File: src/rtl/timer.sv
// timer -- memory-mapped DMG timer block (DIV / TIMA / TMA / TAC at FF04-FF07).
//
// Ports:
//   clk                input  T-cycle clock
//   reset              input  asynchronous, active-high reset
//   t_cycle[1:0]       input  CPU T-cycle phase; writes commit on the edge where t_cycle==3
//   mem_addr[15:0]     input  system bus address
//   mem_enable         input  bus access enable
//   mem_write          input  bus write enable
//   mem_data_write[7:0] input write data
//   mem_data_read[7:0] output read data (combinational, 8'hFF when not selected)
//   mem_select         output address hits FF04-FF07 with mem_enable high (combinational)
//   interrupt_request  output one-clk pulse after TIMA is reloaded from TMA
module timer #(
  parameter logic [15:0] COUNTER_RESET = 16'hABCC
) (
  input  logic        clk,
  input  logic        reset,
  input  logic [1:0]  t_cycle,
  input  logic [15:0] mem_addr,
  input  logic        mem_enable,
  input  logic        mem_write,
  input  logic [7:0]  mem_data_write,
  output logic [7:0]  mem_data_read,
  output logic        mem_select,
  output logic        interrupt_request
);

  logic [15:0] counter;
  logic [7:0]  tima, tma;
  logic [2:0]  tac;
  logic [2:0]  reload;     // overflow countdown: 4 after overflow, reload happens when it reads 1
  logic        prev_tick;

  logic        tap, tick, fall;
  logic        wr, wr_div, wr_tima, wr_tma, wr_tac;
  logic [7:0]  tima_next, tma_next;
  logic [2:0]  reload_next;
  logic        irq_next;

  // FF04..FF07 share address bits [15:2]
  assign mem_select = mem_enable && (mem_addr[15:2] == 14'h3FC1);

  assign wr      = mem_select && mem_write && (t_cycle == 2'd3);
  assign wr_div  = wr && (mem_addr[1:0] == 2'd0);
  assign wr_tima = wr && (mem_addr[1:0] == 2'd1);
  assign wr_tma  = wr && (mem_addr[1:0] == 2'd2);
  assign wr_tac  = wr && (mem_addr[1:0] == 2'd3);

  always_comb begin
    case (tac[1:0])
      2'b00:   tap = counter[9];
      2'b01:   tap = counter[3];
      2'b10:   tap = counter[5];
      default: tap = counter[7];
    endcase
  end

  // Falling edge of the gated tap. DIV resets and TAC changes can drop the
  // tick too; those glitch increments are deliberate hardware behaviour.
  assign tick = tac[2] & tap;
  assign fall = prev_tick & ~tick;

  always_comb begin
    mem_data_read = 8'hFF;
    if (mem_select) begin
      case (mem_addr[1:0])
        2'd0:    mem_data_read = counter[15:8];
        2'd1:    mem_data_read = tima;
        2'd2:    mem_data_read = tma;
        default: mem_data_read = {5'b11111, tac};
      endcase
    end
  end

  assign tma_next = wr_tma ? mem_data_write : tma;

  always_comb begin
    tima_next   = tima;
    reload_next = reload;
    irq_next    = 1'b0;
    if (reload != 3'd0) reload_next = reload - 3'd1;
    if (reload == 3'd1) begin
      // Reload edge: TMA (including a same-edge TMA write) beats any TIMA write.
      tima_next = tma_next;
      irq_next  = 1'b1;
    end else begin
      if (fall) begin
        if (tima == 8'hFF) begin
          tima_next   = 8'h00;
          reload_next = 3'd4;
        end else begin
          tima_next = tima + 8'd1;
        end
      end
      // A CPU write wins over an increment and cancels a pending reload.
      if (wr_tima) begin
        tima_next   = mem_data_write;
        reload_next = 3'd0;
      end
    end
  end

  always_ff @(posedge clk or posedge reset) begin
    if (reset) begin
      counter           <= COUNTER_RESET;
      tima              <= 8'h00;
      tma               <= 8'h00;
      tac               <= 3'd0;
      reload            <= 3'd0;
      prev_tick         <= 1'b0;
      interrupt_request <= 1'b0;
    end else begin
      counter           <= wr_div ? 16'h0000 : counter + 16'd1;
      tima              <= tima_next;
      tma               <= tma_next;
      if (wr_tac) tac   <= mem_data_write[2:0];
      reload            <= reload_next;
      prev_tick         <= tick;
      interrupt_request <= irq_next;
    end
  end

endmodule

File: config.mk
export PLATFORM = asap7
export DESIGN_NAME = timer
export DESIGN_NICKNAME = d
export VERILOG_FILES = /design/src/rtl/timer.sv
export SDC_FILE = /design/constraint.sdc
export NUM_CORES = 1
export LEC_CHECK = 0
export ABC_AREA = 0
export BUFFER_PORTS_ARGS = -buffer_cell BUFx2_ASAP7_75t_R
export CAP_MARGIN = 10
export CORE_MARGIN = 1.5
export CORE_UTILIZATION = 41
export CORNER = TC
export DETAILED_ROUTE_END_ITERATION = 16
export GPL_TIMING_DRIVEN = 0
export PLACE_DENSITY = 0.72
export RECOVER_POWER = 50
export SLEW_MARGIN = 20
export SYNTH_ARGS = -nofsm -noshare
export SYNTH_HDL_FRONTEND = slang
export SYNTH_SLANG_ARGS = --single-unit
File: constraint.sdc
# times in ps, capacitances in fF
create_clock -name clk -period 420 [get_ports clk]
set_clock_uncertainty 10 [all_clocks]
set_input_delay 84 -clock clk [delete_from_list [all_inputs] [get_ports clk]]
set_output_delay 84 -clock clk [all_outputs]
set_load 0.5 [all_outputs]
File: asap7_excerpts/config.mk
# Excerpt of asap7/config.mk
# A value set with ?= is a default, which the design's own settings replace.
export DONT_USE_CELLS          = *x1p*_ASAP7* *xp*_ASAP7*
export DONT_USE_CELLS          += SDF* ICG*
export MIN_ROUTING_LAYER       ?= M2
export MIN_CLK_ROUTING_LAYER   ?= M4
export MAX_ROUTING_LAYER       ?= M7
File: asap7_excerpts/tech.lef
# Excerpt of asap7/lef/asap7_tech_1x_201209.lef
LAYER M1
  TYPE ROUTING ;
  DIRECTION VERTICAL ;
  PITCH 0.036 ;
  WIDTH 0.018 ;
END M1
LAYER M2
  TYPE ROUTING ;
  DIRECTION HORIZONTAL ;
  WIDTH 0.018 ;
  PITCH 0.045 0.036 ;
END M2
LAYER M3
  TYPE ROUTING ;
  DIRECTION VERTICAL ;
  PITCH 0.036 ;
  WIDTH 0.018 ;
END M3
LAYER M4
  TYPE ROUTING ;
  DIRECTION HORIZONTAL ;
  PITCH 0.048 ;
  WIDTH 0.024 ;
END M4
LAYER M5
  TYPE ROUTING ;
  DIRECTION VERTICAL ;
  PITCH 0.048 ;
  WIDTH 0.024 ;
END M5
LAYER M6
  TYPE ROUTING ;
  DIRECTION HORIZONTAL ;
  PITCH 0.064 ;
  WIDTH 0.032 ;
END M6
LAYER M7
  TYPE ROUTING ;
  DIRECTION VERTICAL ;
  PITCH 0.064 ;
  WIDTH 0.032 ;
  TYPE ROUTING ;
  DIRECTION VERTICAL ;
END M7
# Excerpt of asap7/lef/asap7sc7p5t_28_R_1x_220121a.lef
SITE asap7sc7p5t
  CLASS CORE ;
  SIZE 0.054 BY 0.270 ;
END asap7sc7p5t
File: asap7_excerpts/setRC.tcl
# Excerpt of asap7/setRC.tcl
# Resistance in kohm and capacitance in fF, per um of wire. Final timing uses extracted values instead.
set_layer_rc -layer M2 -resistance 4.62311E-02 -capacitance 1.84542E-01
set_layer_rc -layer M3 -resistance 3.63251E-02 -capacitance 1.53955E-01
set_layer_rc -layer M4 -resistance 2.03083E-02 -capacitance 1.89434E-01
set_layer_rc -layer M5 -resistance 1.93005E-02 -capacitance 1.71593E-01
set_layer_rc -layer M6 -resistance 1.18619E-02 -capacitance 1.76146E-01
set_layer_rc -layer M7 -resistance 1.25311E-02 -capacitance 1.47030E-01
set_wire_rc -signal -resistance 3.23151E-02 -capacitance 1.73323E-01
set_wire_rc -clock -resistance 5.13971E-02 -capacitance 1.44549E-01
File: asap7_excerpts/cells.lib
/* An excerpt, not the whole library; the values are those that the flow read. It holds, for a
   selection of cell families, the type with the most instances after synthesis (run 1). Some cells
   of the worst setup path after layout (run 1) are included. Delay tables are given for some arcs
   of that path, cut to the rows and columns near its slews and loads. Where several tables fit an
   arc's edges, the slowest sets its delay; tables that set no delay on this path are left out. All
   files have the units and conditions of the first. Other cells, attributes and tables are omitted.
   */
/* asap7/lib/NLDM/asap7sc7p5t_INVBUF_RVT_TT_nldm_220122.lib.gz */
library (asap7sc7p5t_INVBUF_RVT_TT_nldm_211120) {
  delay_model : table_lookup;
  capacitive_load_unit (1,ff);
  leakage_power_unit : "1pW";
  time_unit : "1ps";
  voltage_unit : "1V";
  input_threshold_pct_fall : 50;
  input_threshold_pct_rise : 50;
  nom_temperature : 25;
  nom_voltage : 0.7;
  output_threshold_pct_fall : 50;
  output_threshold_pct_rise : 50;
  slew_lower_threshold_pct_fall : 10;
  slew_lower_threshold_pct_rise : 10;
  slew_upper_threshold_pct_fall : 90;
  slew_upper_threshold_pct_rise : 90;
  operating_conditions (PVT_0P7V_25C) {
    process : 1;
    temperature : 25;
    voltage : 0.7;
  }
  lu_table_template (delay_template_7x7_x1) {
    variable_1 : input_net_transition;
    variable_2 : total_output_net_capacitance;
  }
  cell (BUFx2_ASAP7_75t_R) {
    area : 0.0729;
    pin (Y) {
      direction : output;
      function : "A";
      max_capacitance : 92.16;
      timing () {
        related_pin : "A";
        timing_sense : positive_unate;
        timing_type : combinational;
        cell_fall (delay_template_7x7_x1) {
          index_1 ("5, 10");
          index_2 ("1.44, 2.88");
          values ( \
            "18.469, 21.5177", \
            "20.1543, 23.2247" \
          );
        }
      }
    }
    pin (A) {
      direction : input;
      capacitance : 0.534279;
    }
  }
  cell (INVx1_ASAP7_75t_R) {
    area : 0.04374;
    leakage_power () {
      value : 51.1588;
    }
    pin (Y) {
      direction : output;
      function : "!A";
      max_capacitance : 46.08;
      timing () {
        related_pin : "A";
        timing_sense : negative_unate;
        timing_type : combinational;
        cell_fall (delay_template_7x7_x1) {
          index_1 ("10, 20");
          index_2 ("0.72, 1.44");
          values ( \
            "7.71302, 10.1596", \
            "10.1061, 13.3743" \
          );
        }
      }
    }
    pin (A) {
      direction : input;
      capacitance : 0.619928;
    }
  }
}
/* asap7/lib/NLDM/asap7sc7p5t_OA_RVT_TT_nldm_211120.lib.gz */
library (asap7sc7p5t_OA_RVT_TT_nldm_211120) {
  lu_table_template (delay_template_7x7_x1) {
    variable_1 : input_net_transition;
    variable_2 : total_output_net_capacitance;
  }
  cell (OA211x2_ASAP7_75t_R) {
    area : 0.11664;
    pin (Y) {
      direction : output;
      function : "(A1 * B * C) + (A2 * B * C)";
      max_capacitance : 92.16;
      timing () {
        related_pin : "C";
        timing_sense : positive_unate;
        timing_type : combinational;
        when : "(A1 * !A2 * B)";
        cell_rise (delay_template_7x7_x1) {
          index_1 ("40, 80");
          index_2 ("1.44, 2.88");
          values ( \
            "33.4002, 37.5604", \
            "38.5294, 42.7933" \
          );
        }
      }
    }
    pin (A1) {
      direction : input;
      capacitance : 0.488092;
    }
    pin (A2) {
      direction : input;
      capacitance : 0.516908;
    }
    pin (B) {
      direction : input;
      capacitance : 0.393812;
    }
    pin (C) {
      direction : input;
      capacitance : 0.404454;
    }
  }
}
/* asap7/lib/NLDM/asap7sc7p5t_SEQ_RVT_TT_nldm_220123.lib */
library (asap7sc7p5t_SEQ_RVT_TT_nldm_220123) {
  cell (DFFASRHQNx1_ASAP7_75t_R) {
    area : 0.37908;
    leakage_power () {
      value : 288.555;
    }
    pin (QN) {
      direction : output;
      function : "IQN";
      max_capacitance : 46.08;
    }
    pin (CLK) {
      direction : input;
      capacitance : 0.462899;
    }
    pin (D) {
      direction : input;
      capacitance : 0.561679;
    }
    pin (RESETN) {
      direction : input;
      capacitance : 0.73979;
    }
    pin (SETN) {
      direction : input;
      capacitance : 1.07945;
    }
    ff (IQN,IQNN) {
      clear : "!SETN";
      clocked_on : "CLK";
      next_state : "!D";
      preset : "!RESETN";
    }
  }
}
/* asap7/lib/NLDM/asap7sc7p5t_SIMPLE_RVT_TT_nldm_211120.lib.gz */
library (asap7sc7p5t_SIMPLE_RVT_TT_nldm_211120) {
  lu_table_template (delay_template_7x7_x1) {
    variable_1 : input_net_transition;
    variable_2 : total_output_net_capacitance;
  }
  cell (AND2x2_ASAP7_75t_R) {
    area : 0.08748;
    leakage_power () {
      value : 149.786;
    }
    pin (Y) {
      direction : output;
      function : "(A * B)";
      max_capacitance : 92.16;
    }
    pin (A) {
      direction : input;
      capacitance : 0.483326;
    }
    pin (B) {
      direction : input;
      capacitance : 0.526322;
    }
  }
  cell (AND3x1_ASAP7_75t_R) {
    area : 0.08748;
    pin (Y) {
      direction : output;
      function : "(A * B * C)";
      max_capacitance : 46.08;
      timing () {
        related_pin : "B";
        timing_sense : positive_unate;
        timing_type : combinational;
        cell_rise (delay_template_7x7_x1) {
          index_1 ("20, 40");
          index_2 ("0.72, 1.44, 2.88");
          values ( \
            "26.3619, 30.0796, 36.5231", \
            "30.2558, 34.1009, 40.6426" \
          );
        }
      }
    }
    pin (A) {
      direction : input;
      capacitance : 0.589755;
    }
    pin (B) {
      direction : input;
      capacitance : 0.553015;
    }
    pin (C) {
      direction : input;
      capacitance : 0.55229;
    }
  }
  cell (NAND2x1_ASAP7_75t_R) {
    area : 0.08748;
    leakage_power () {
      value : 91.2355;
    }
    pin (Y) {
      direction : output;
      function : "(!A) + (!B)";
      max_capacitance : 46.08;
    }
    pin (A) {
      direction : input;
      capacitance : 0.990183;
    }
    pin (B) {
      direction : input;
      capacitance : 0.990331;
    }
  }
  cell (NOR3x1_ASAP7_75t_R) {
    area : 0.16038;
    pin (Y) {
      direction : output;
      function : "(!A * !B * !C)";
      max_capacitance : 46.08;
      timing () {
        related_pin : "C";
        timing_sense : negative_unate;
        timing_type : combinational;
        cell_rise (delay_template_7x7_x1) {
          index_1 ("20, 40");
          index_2 ("1.44, 2.88");
          values ( \
            "18.8082, 24.5645", \
            "22.2497, 28.55" \
          );
        }
      }
    }
    pin (A) {
      direction : input;
      capacitance : 1.31584;
    }
    pin (B) {
      direction : input;
      capacitance : 1.27821;
    }
    pin (C) {
      direction : input;
      capacitance : 1.2352;
    }
  }
  cell (OR4x1_ASAP7_75t_R) {
    area : 0.10206;
    pin (Y) {
      direction : output;
      function : "(A) + (B) + (C) + (D)";
      max_capacitance : 46.08;
      timing () {
        related_pin : "D";
        timing_sense : positive_unate;
        timing_type : combinational;
        cell_fall (delay_template_7x7_x1) {
          index_1 ("5, 10");
          index_2 ("0.72, 1.44, 2.88, 5.76");
          values ( \
            "36.674, 40.7448, 47.3437, 58.3922", \
            "37.6846, 41.7428, 48.3407, 59.393" \
          );
        }
      }
    }
    pin (A) {
      direction : input;
      capacitance : 0.596175;
    }
    pin (B) {
      direction : input;
      capacitance : 0.551855;
    }
    pin (C) {
      direction : input;
      capacitance : 0.547777;
    }
    pin (D) {
      direction : input;
      capacitance : 0.567232;
    }
  }
}
== The excerpt's cells in the synthesized netlist (run 1) ==
Instances and area
  DFFASRHQNx1: number 40, area 15.163 um^2
  INVx1: number 29, area 1.268 um^2
  NAND2x1: number 28, area 2.449 um^2
  AND2x2: number 24, area 2.100 um^2
  AND3x1: number 12, area 1.050 um^2
  OA211x2: number 11, area 1.283 um^2
  BUFx2: number 9, area 0.656 um^2
  OR4x1: number 6, area 0.612 um^2
  NOR3x1: number 1, area 0.160 um^2
  other types (25): number 111, area 12.641 um^2
  total: number 271, area 37.383 um^2

== Slew, load and delay along the final worst setup path (run 1) ==
Loads are pin plus wire capacitance. Wire resistance can move a delay away from a plain table lookup.
Start of the path
  path kind: input port to output port
  input arrival: 84.0 ps
Arcs
  BUFx2: pins A->Y, edges fall->fall, wire delay to the input 0.0 ps, input slew 0.2 ps, output load 0.69 fF, cell delay 15.2 ps, arrival at the output 99.3 ps
  OR4x1: pins D->Y, edges fall->fall, wire delay to the input 0.1 ps, input slew 7.1 ps, output load 2.05 fF, cell delay 43.9 ps, arrival at the output 143.2 ps
  NOR3x1: pins C->Y, edges fall->rise, wire delay to the input 0.2 ps, input slew 23.9 ps, output load 2.35 fF, cell delay 23.1 ps, arrival at the output 166.5 ps
  AND3x1: pins B->Y, edges rise->rise, wire delay to the input 0.2 ps, input slew 28.7 ps, output load 0.63 fF, cell delay 27.6 ps, arrival at the output 194.2 ps
  BUFx2: pins A->Y, edges rise->rise, wire delay to the input 0.1 ps, input slew 12.3 ps, output load 8.34 fF, cell delay 33.6 ps, arrival at the output 227.8 ps
  OA211x2: pins C->Y, edges rise->rise, wire delay to the input 1.7 ps, input slew 42.5 ps, output load 0.86 fF, cell delay 32.0 ps, arrival at the output 261.6 ps
  INVx1: pins A->Y, edges rise->fall, wire delay to the input 0.1 ps, input slew 12.0 ps, output load 0.57 fF, cell delay 7.6 ps, arrival at the output 269.3 ps
  BUFx2: pins A->Y, edges fall->fall, wire delay to the input 0.0 ps, input slew 7.2 ps, output load 0.80 fF, cell delay 17.8 ps, arrival at the output 287.1 ps
End of the path
  data arrival time: 287.2 ps
  required time: 326.0 ps
  slack: 38.8 ps

==> out/summary.txt, run 1 <==
Total grt overflow: 0
Drt wl/cell: 1.71 um
Asr flop ratio synth: 100%
Adder-Cell Fraction of Synth Area: 0%
Worst R2R Path Depth: 6
Core area: 87.2 um2
Compound-Gate Fraction of Synth Area: 20.7%
Peak supply drop: 1130 uV
Post-CTS Hold Fix Bufs: 0
Synthesized area per cell: 0.138 um2
# rows: 34
Slew @ Worst Pin: 186 ps
Crit path cell chain: BUFx2 -> OR4x1 -> NOR3x1 -> AND3x1 -> BUFx2 -> OA211x2 -> INVx1 -> BUFx2
Total power: 162 uW
Number of port buffers: 37
Detailed Place HPWL: 583 um
Clock latency on the worst-skew pair: 55 ps
Post-synth top flop: DFFASRHQNx1
CTS tree: built
Final instance area: 44.6 um2
Placed inst area: 44.0 um2
PD cells: 3630 nW/um2
Worst-path clk slew: 39 ps
Fin cells: 424
Register area share after synthesis: 40.6%
First drt pass iteration count: 3
Worst setup path category: in -> out
FF-to-FF setup slack: 60 ps
Clk buf depth: 2
# H-tree levels: 2
CTS root buf: BUFx2
Post-CTS Setup Inserts: 0
Most Frequent Cell on Critical Path: BUFx2
Ratio of cells with drive above 1 in the final layout: 34.6%
CTS Sinks: 40
Top cell type's share of synthesized area: 40.6%
Critical R2R Launch: counter[3]
Top cells by area, synth: DFFASRHQNx1 41%, NAND2x1 6.6%, AND2x2 5.6%
RSZ-0062 raised after global routing: false
Leakage: 36.5 nW
Worst setup SP type: input pin
Setup crit end: mem_data_read[2]
GRT Util Overall: 5.55%
Xor-xnor portion of the synthesized cell area: 5.58%
Dpl cells: 416
Final TNS setup: 0 ps
Post-synthesis cell count: 271
Crit path largest cell delay: 44 ps
Final Hold Vio Count: 0
ANT cells: 0
Vias in the first global route: 2393
Via count: 2655
Hold path start: mem_data_write[4]
Cell area after synthesis: 37.4 um2
Die W: 12.5 um
Cts bufs inserted: 5
FILL cells: 474
First-pass GRT wire length: 1170 um
Vias per inst: 6.26
Die area: 157 um2
Tcrit/Tclk final: 90.8%
Crit path launch: mem_addr[7]
Final Slew Violations: 0
MaxCap Viol Count: 0
Crit path capture type: primary output
I/O pin total: 40
Fin nets: 385
Placer congestion estimate: 0.537
Count leader, synth: DFFASRHQNx1
Critical Path AT: 287 ps
Layout overhead on the synthesized area: 19.2%
Core Util, Final: 51.1%
Initial DRC Count: 61
Setup violations, final: 0
CP max stage cell: OR4x1
DRC Markers: 0
Biggest area consumer among synthesized cells: DFFASRHQNx1
Simple-gate share of the synthesized area: 27.1%
Routed wire length: 726 um
Synthesized flop and latch total: 40
R2R Path End: counter[14]
Largest family of logic cells by synthesized area: simple AND/OR/NAND/NOR gates
Minimum clock period: 381 ps
Post-synthesis cell type count: 34
Routed Antenna Nets: 0
FMAX: 2620 MHz
Top post-synthesis cells by count: 40 x DFFASRHQNx1, 29 x INVx1, 28 x NAND2x1
Slew headroom: 42.0%
CTS resizes: 0
HP Class: in -> reg
Ys Warns: 1
Multi-input gate area: 19.9 um2
Largest net degree at the start of global routing: 22
Height of the die: 12.5 um
Data required time of the worst path: 326 ps
Initial Util: 42.8%
Run status: complete, no violations
CP max FO: 9
Register area: 15.2 um2
per-layer routing:
metal  up-vias  GRT usage [%]  wire length (um)
M2        1452           12.7               294
M4          13           2.22                76
M1        1053              -                 -
M7           -              0                 0
M3         137           10.6               339
M6           0              0                 0
M5           0           1.62                16
cells in the final DEF, fill, tap and decap left out, types with 2 or more instances in the layout:
cell type,synthesis,layout
AND2x2,24,24
NOR2x1,11,11
OR4x1,6,6
NAND3x1,2,2
XOR2x2,8,8
AND4x1,4,4
AO22x1,7,7
BUFx3,3,3
OR2x2,6,6
OA211x2,11,11
OR5x1,2,2
OR3x1,11,11
OAI21x1,9,9
AOI211x1,3,3
XNOR2x2,5,5
AO32x1,2,2
AND5x1,2,2
BUFx2,9,53
NAND2x1,28,28
OA21x2,5,5
INVx1,29,29
AO21x1,20,20
AND3x1,12,12
TIEHIx1,1,40
OA31x2,2,2
DFFASRHQNx1,40,40
OAI22x1,2,2
cell families after synthesis:
group                  Yosys count
AND/OR/NAND/NOR                110
AO/OA/AOI/OAI                   65
buffers and inverters           42
flip-flops                      40
XOR/XNOR                        13
other                            1
sequential cells by signal, summed over array words and instances, names as in the netlist:
signal	flops
counter	16
prev_tick	1
interrupt_request	1
tma	8
reload	3
tima	8
tac	3
area by class of cell:
type                       instances  area share (%)
clock buffer                       7            1.44
buffer                            12            2.06
multi-input combinational        188            44.7
tap                               68            4.45
timing repair buffer              38            6.22
sequential                        40            34.0
inverter                          30            2.98
tie                               40            3.93
clock inverter                     1           0.164
stage by stage:
stage	setup slack, ps	hold WS (ps)
finish	38.8	32.9
global route	31.9	29.8
CTS	38.8	32.2
detailed placement	39.0	56.5
global placement	40.4	56.8
floorplan	75.4	52.6
worst min-delay path by stage:
stage	cells past startpoint	endpoint	slack (ps)
6_report	2	tma[4]	33
2_1_floorplan	1	tima[7]	53
4_1_cts	2	tma[3]	32
3_3_place_gp	1	reload[2]	57
3_5_place_dp	1	reload[2]	57
5_1_grt	2	tma[3]	30
where the power goes:
group	total [mW]	switching (mW)	internal [mW]
registers	0.0800	0.000839	0.0791
logic	0.0194	0.0115	0.00782
clock network	0.0623	0.0369	0.0254
total	0.162	0.0493	0.112
critical path, delay by kind of cell:
kind | cells | cell delay, ps
AOI/OAI and AO/OA | 1 | 32
buffers and inverters | 4 | 74
and+or+nand+nor | 3 | 95
(Power assumes the default switching activity.)
==> run 2: changes to the inputs <==
--- a/config.mk
+++ b/config.mk
@@ -9,11 +9,12 @@
 export BUFFER_PORTS_ARGS = -buffer_cell BUFx2_ASAP7_75t_R
 export CAP_MARGIN = 10
 export CORE_MARGIN = 1.5
-export CORE_UTILIZATION = 41
+export CORE_UTILIZATION = 54
 export CORNER = TC
 export DETAILED_ROUTE_END_ITERATION = 16
+export GPL_ROUTABILITY_DRIVEN = 0
 export GPL_TIMING_DRIVEN = 0
-export PLACE_DENSITY = 0.72
+export PLACE_DENSITY = 0.87
 export RECOVER_POWER = 50
 export SLEW_MARGIN = 20
 export SYNTH_ARGS = -nofsm -noshare
==> out/summary.txt, run 2 (synthesis results as in run 1) <==
CP max stage cell: OR4x1
Largest register by flop count: counter
Cts bufs inserted: 5 (unchanged)
Max reg flops: 16 (unchanged)
First-pass GRT wire length: 1180 um (+1.3%)
Die area: 128 um2 (-19%)
CTS tree: built
Minimum clock period: 379 ps (-1.96 ps)
Clock latency on the worst-skew pair: 55 ps (about the same)
ANT cells: 0 (unchanged)
Via count: 2763 (+4.1%)
Drt wl/cell: 1.71 um (-0.18%)
PD cells: 3700 nW/um2 (+2.1%)
Crit path cell chain: BUFx2 -> OR4x1 -> NOR3x1 -> AND3x1 -> BUFx2 -> OA211x2 -> INVx1 -> BUFx2
Post-CTS Setup Inserts: 0 (unchanged)
# H-tree levels: 2 (unchanged)
Run status: complete, no violations
Worst setup path category: in -> out
Final hold slack: 34.5 ps (+1.64 ps)
Busiest grt layer: M2
GR Util M4: 2.52% (+0.30 points)
CP delay by family, top: simple AND/OR/NAND/NOR gates
Buf+Inv Stages, Crit Path: 4 (unchanged)
Register share of total power: 48.6% (-0.9 points)
Layout overhead on the synthesized area: 18.8%
Most frequent cells in the layout: 52 x BUFx2, 40 x DFFASRHQNx1, 40 x TIEHIx1, 29 x INVx1, 28 x NAND2x1
Final instance area: 44.4 um2 (-0.36%)
# rows: 30 (-12%)
DRC Markers: 0 (unchanged)
Post-CTS Hold Fix Bufs: 0 (unchanged)
Core area: 66.9 um2 (-23%)
Setup violations, final: 0 (unchanged)
Largest net degree at the start of global routing: 23 (+4.5%)
Final TNS setup: 0 ps (unchanged)
Crit path capture type: primary output
Initial Util: 55.9% (+13 points)
Switch share: 29.4% (-1.1 points)
Clock power frac: 39.6% (+1.0 points)
MaxCap Viol Count: 0 (unchanged)
Clk buf depth: 2 (unchanged)
M3 global-route usage: 13.9% (+3.3 points)
Vias in the first global route: 2496 (+4.3%)
Worst-path clk slew: 38 ps (about the same)
Peak supply drop: 1130 uV (+0.23%)
Die W: 11.3 um (-9.8%)
Slew @ Worst Pin: 179 ps (-6.89 ps)
Most Frequent Cell on Critical Path: BUFx2
Net Sw Power: 48.4 uW (-1.8%)
Data required time of the worst path: 326 ps (about the same)
CTS Sinks: 40 (unchanged)
CTS root buf: BUFx2
Core Util, Final: 66.3% (+15 points)
Fin nets: 385 (unchanged)
Final Slew Violations: 0 (unchanged)
P_int: 116 uW (+3.3%)
CTS resizes: 0 (unchanged)
Biggest regs: counter: 16 flops, tima: 8 flops, tma: 8 flops
Routed wire length: 711 um (-2.1%)
Placed inst area: 43.8 um2 (-0.53%)
GR Layer Usage M2: 16.2% (+3.5 points)
Detailed Place HPWL: 573 um (-1.7%)
Critical Path AT: 285 ps (-2 ps)
Initial DRC Count: 65 (+6.6%)
First drt pass iteration count: 3 (unchanged)
Routed Antenna Nets: 0 (unchanged)
CP max FO: 9 (unchanged)
Crit path largest cell delay: 44 ps (about the same)
Leakage: 36.6 nW (+0.28%)
Height of the die: 11.3 um (-9.8%)
Tcrit/Tclk final: 90.3% (-0.47 points)
Vias per inst: 6.64 (+6.1%)
Ratio of cells with drive above 1 in the final layout: 34.6% (unchanged)
Comb pwr share: 11.8% (-0.2 points)
Worst setup SP type: input pin
Most common cell after layout, fill and taps aside: BUFx2
Total grt overflow: 0 (unchanged)
Final Hold Vio Count: 0 (unchanged)
Slew headroom: 44.2% (+2.2 points)
FMAX: 2640 MHz (+0.52%)
I/O pin total: 40 (unchanged)
FF-to-FF setup slack: 61 ps (+2 ps)
GRT Util Overall: 7.13% (+1.6 points)
Number of port buffers: 37 (unchanged)
HP Class: in -> reg
RSZ-0062 raised after global routing: false
## run 2: power groups by stage
stage          sequential (mW)  combinational (mW)  clock, mW
2_1_floorplan           0.0829              0.0126          0
5_1_grt                 0.0799              0.0206     0.0691
3_3_place_gp            0.0831              0.0187          0
4_1_cts                 0.0799              0.0199     0.0661
6_report                0.0800              0.0193     0.0651
3_5_place_dp            0.0829              0.0198          0
## run 2: cell type report
type	instances	area, um2
plain buffers	12	0.919
clock buffers	7	0.714
clock inverters	1	0.0729
fillers	355	22.5
inverters	30	1.33
multi-input cells	188	19.9
flip-flops and latches	40	15.2
well taps	60	1.75
tie cells	40	1.75
repair buffers	38	2.77
## run 2: worst paths after layout
path,start,endpoint,cells after the start
worst min register to register,reload[2],reload[2],1
min in group asynchronous,reset,counter[4],2
max in group asynchronous,reset,counter[13],3
worst max-delay path,mem_addr[7],mem_data_read[2],8
worst min-delay path,mem_data_write[3],tma[3],2
worst max register to register,counter[3],counter[14],6
## run 2: routing by layer
metal	up-vias	routed length (um)
M7	-	0
M6	0	0
M5	0	18
M4	15	86
M3	179	340
M2	1516	266
M1	1053	-
## run 2: stage by stage
stage | worst slack, ps | std cells | total power [mW]
detailed placement | 39.5 | 408 | 0.103
CTS | 39.5 | 416 | 0.166
finish | 40.7 | 416 | 0.164
floorplan | 75.4 | 310 | 0.0956
global route | 31.4 | 416 | 0.170
global placement | 41.6 | 407 | 0.102
==> run 3: changes to the inputs <==
--- a/config.mk
+++ b/config.mk
@@ -5,7 +5,7 @@
 export SDC_FILE = /design/constraint.sdc
 export NUM_CORES = 1
 export LEC_CHECK = 0
-export ABC_AREA = 0
+export ABC_AREA = 1
 export BUFFER_PORTS_ARGS = -buffer_cell BUFx2_ASAP7_75t_R
 export CAP_MARGIN = 10
 export CORE_MARGIN = 1.5
@@ -14,7 +14,7 @@
 export DETAILED_ROUTE_END_ITERATION = 16
 export GPL_ROUTABILITY_DRIVEN = 0
 export GPL_TIMING_DRIVEN = 0
-export PLACE_DENSITY = 0.87
+export PLACE_DENSITY = 0.86
 export RECOVER_POWER = 50
 export SLEW_MARGIN = 20
 export SYNTH_ARGS = -nofsm -noshare
==> out/summary.txt, run 3 <==
Asr flop ratio synth: 100% (unchanged)
Post-CTS Hold Fix Bufs: 0 (unchanged)
FF-to-FF setup slack: 114 ps (+52 ps)
Synthesized area per cell: 0.134 um2 (-2.9%)
Post-synth top flop: DFFASRHQNx1
Most common cell after layout, fill and taps aside: BUFx2
Post-CTS Setup Inserts: 0 (unchanged)
Crit path cell chain: BUFx2 -> NAND2x1 -> NOR2x1 -> NAND2x1 -> NOR2x1 -> INVx1 -> OR3x1 -> BUFx2
I/O pin total: 40 (unchanged)
Post-synthesis cell count: 331 (+22%)
Drt wl/cell: 1.76 um (+2.9%)
Post-synthesis cell type count: 33 (-2.9%)
CTS resizes: 0 (unchanged)
R2R Path End: tima[7]
Ys Warns: 1 (unchanged)
Initial Util: 55.2% (-0.70 points)
Hold path start: mem_data_write[5]
Hold path endpoint: tma[5]
Routed wire length: 851 um (+20%)
Final Hold Vio Count: 0 (unchanged)
Slew @ Worst Pin: 176 ps (-2.55 ps)
Critical Path AT: 278 ps (-8 ps)
GRT Util Overall: 7.23% (+0.099 points)
Final Slew Violations: 0 (unchanged)
Register area share after synthesis: 34.2% (-6.4 points)
Total power: 240 uW (+46%)
Core area: 80.4 um2 (+20%)
Crit path largest cell delay: 33 ps (-10 ps)
Biggest regs: counter: 16 flops, tima: 8 flops, tma: 8 flops
Largest register by flop count: counter
Layout overhead on the synthesized area: 15.8%
FILL cells: 442 (+25%)
Data required time of the worst path: 326 ps (about the same)
Top cell type's share of synthesized area: 34.2% (-6.4 points)
CTS tree: built
Number of port buffers: 39 (+5.4%)
PD cells: 4680 nW/um2 (+26%)
MaxCap Viol Count: 0 (unchanged)
First drt pass iteration count: 4 (+1)
CTS root buf: BUFx2
Height of the die: 12.1 um (+6.5%)
Setup violations, final: 0 (unchanged)
# H-tree levels: 2 (unchanged)
Critical R2R Launch: reload[1]
Clk buf depth: 2 (unchanged)
CP delay by family, top: simple AND/OR/NAND/NOR gates
Max reg flops: 16 (unchanged)
Slew headroom: 44.9% (+0.80 points)
Buf+Inv Stages, Crit Path: 3 (-1)
CTS Sinks: 40 (unchanged)
Final TNS setup: 0 ps (unchanged)
ANT cells: 0 (unchanged)
Via count: 3207 (+16%)
Tcrit/Tclk final: 88.5% (-1.8 points)
Worst setup SP type: input pin
Vias in the first global route: 3032 (+21%)
Minimum clock period: 372 ps (-7.77 ps)
Count leader, synth: INVx1
CP max FO: 5 (-4)
Top post-synthesis cells by count: 43 x INVx1, 40 x DFFASRHQNx1, 40 x NOR2x1
Worst setup path category: in -> out
Run status: complete, no violations
Fin nets: 447 (+16%)
# rows: 33 (+10%)
Peak supply drop: 1890 uV (+67%)
Largest net degree at the start of global routing: 22 (-4.3%)
Detailed Place HPWL: 703 um (+23%)
Synthesized flop and latch total: 40 (unchanged)
Worst-path clk slew: 38 ps (about the same)
Routed Antenna Nets: 0 (unchanged)
Initial DRC Count: 48 (-26%)
Vias per inst: 6.63 (-0.24%)
Clock latency on the worst-skew pair: 54 ps (about the same)
Crit path capture type: primary output
Ratio of cells with drive above 1 in the final layout: 25.1% (-9.4 points)
Most frequent cells in the layout: 49 x BUFx2, 43 x INVx1, 40 x NOR2x1, 40 x DFFASRHQNx1, 40 x TIEHIx1
DRC Markers: 0 (unchanged)
Hold Crit Depth: 2 (unchanged)
HP Class: in -> reg
Cts bufs inserted: 5 (unchanged)
CP max stage cell: NOR2x1
Leakage: 39.4 nW (+7.8%)
First-pass GRT wire length: 1410 um (+19%)
Worst R2R Path Depth: 8 (+2)
Top cells by area, synth: DFFASRHQNx1 34%, NOR2x1 7.9%, AOI21x1 7.1%
Die area: 145 um2 (+13%)
FMAX: 2690 MHz (+2.1%)
Total grt overflow: 0 (unchanged)
Biggest area consumer among synthesized cells: DFFASRHQNx1
Cell area after synthesis: 44.3 um2 (+19%)
Die W: 12.1 um (+6.5%)
RSZ-0062 raised after global routing: false
run 3: per-layer routing:
layer	up-vias	track usage (%)	wire, um
M2	1792	17.5	332
M4	14	1.62	80
M7	-	0	0
M3	190	14.6	422
M6	0	0	0
M1	1211	-	-
M5	0	1.31	15
run 3: stage by stage:
step	utilization (%)	setup slack, ps	cell area, um2	instances	hold WS (ps)
after floorplan	-	113	46.0	370	53.2
after global placement	63.2	50.9	50.8	475	57.0
after detailed placement	63.6	48.6	51.1	476	57.0
after CTS	64.5	47.0	51.8	484	32.7
after global routing	63.9	34.2	51.3	484	35.1
final	63.9	48.5	51.3	484	36.7
run 3: cell type report:
type                    instances  area, um2  area share, %
plain buffers                   4      0.481          0.938
clock buffers                   7      0.642           1.25
clock inverters                 1     0.0729          0.142
inverters                      49       2.26           4.40
multi-input cells             237       26.1           50.9
flip-flops and latches         40       15.2           29.5
well taps                      66       1.92           3.75
tie cells                      40       1.75           3.41
repair buffers                 40       2.92           5.68
run 3: cell families after synthesis:
kind of cell,synth area share [%]
AOI/OAI and AO/OA,19.8
DFF,34.2
and+or+nand+nor,37.2
buffers and inverters,6.48
other,0.0987
xor gates and xnor gates,2.17
run 3: worst max-delay path by stage:
| stage | cells past startpoint | startpoint | endpoint | slack [ps] |
|---|---|---|---|---|
| 3_5_place_dp | 8 | mem_addr[9] | mem_data_read[2] | 49 |
| 4_1_cts | 8 | mem_addr[9] | mem_data_read[2] | 47 |
| 5_1_grt | 8 | mem_addr[9] | mem_data_read[2] | 34 |
| 2_1_floorplan | 7 | mem_addr[3] | mem_data_read[0] | 113 |
| 3_3_place_gp | 9 | mem_addr[3] | mem_data_read[2] | 51 |
| 6_report | 8 | mem_addr[9] | mem_data_read[2] | 48 |
run 3: where the power goes:
part / total, mW / switching, mW / internal, mW
registers: 0.0919 / 0.00565 / 0.0863
clock network: 0.0626 / 0.0372 / 0.0254
logic: 0.0857 / 0.0472 / 0.0385
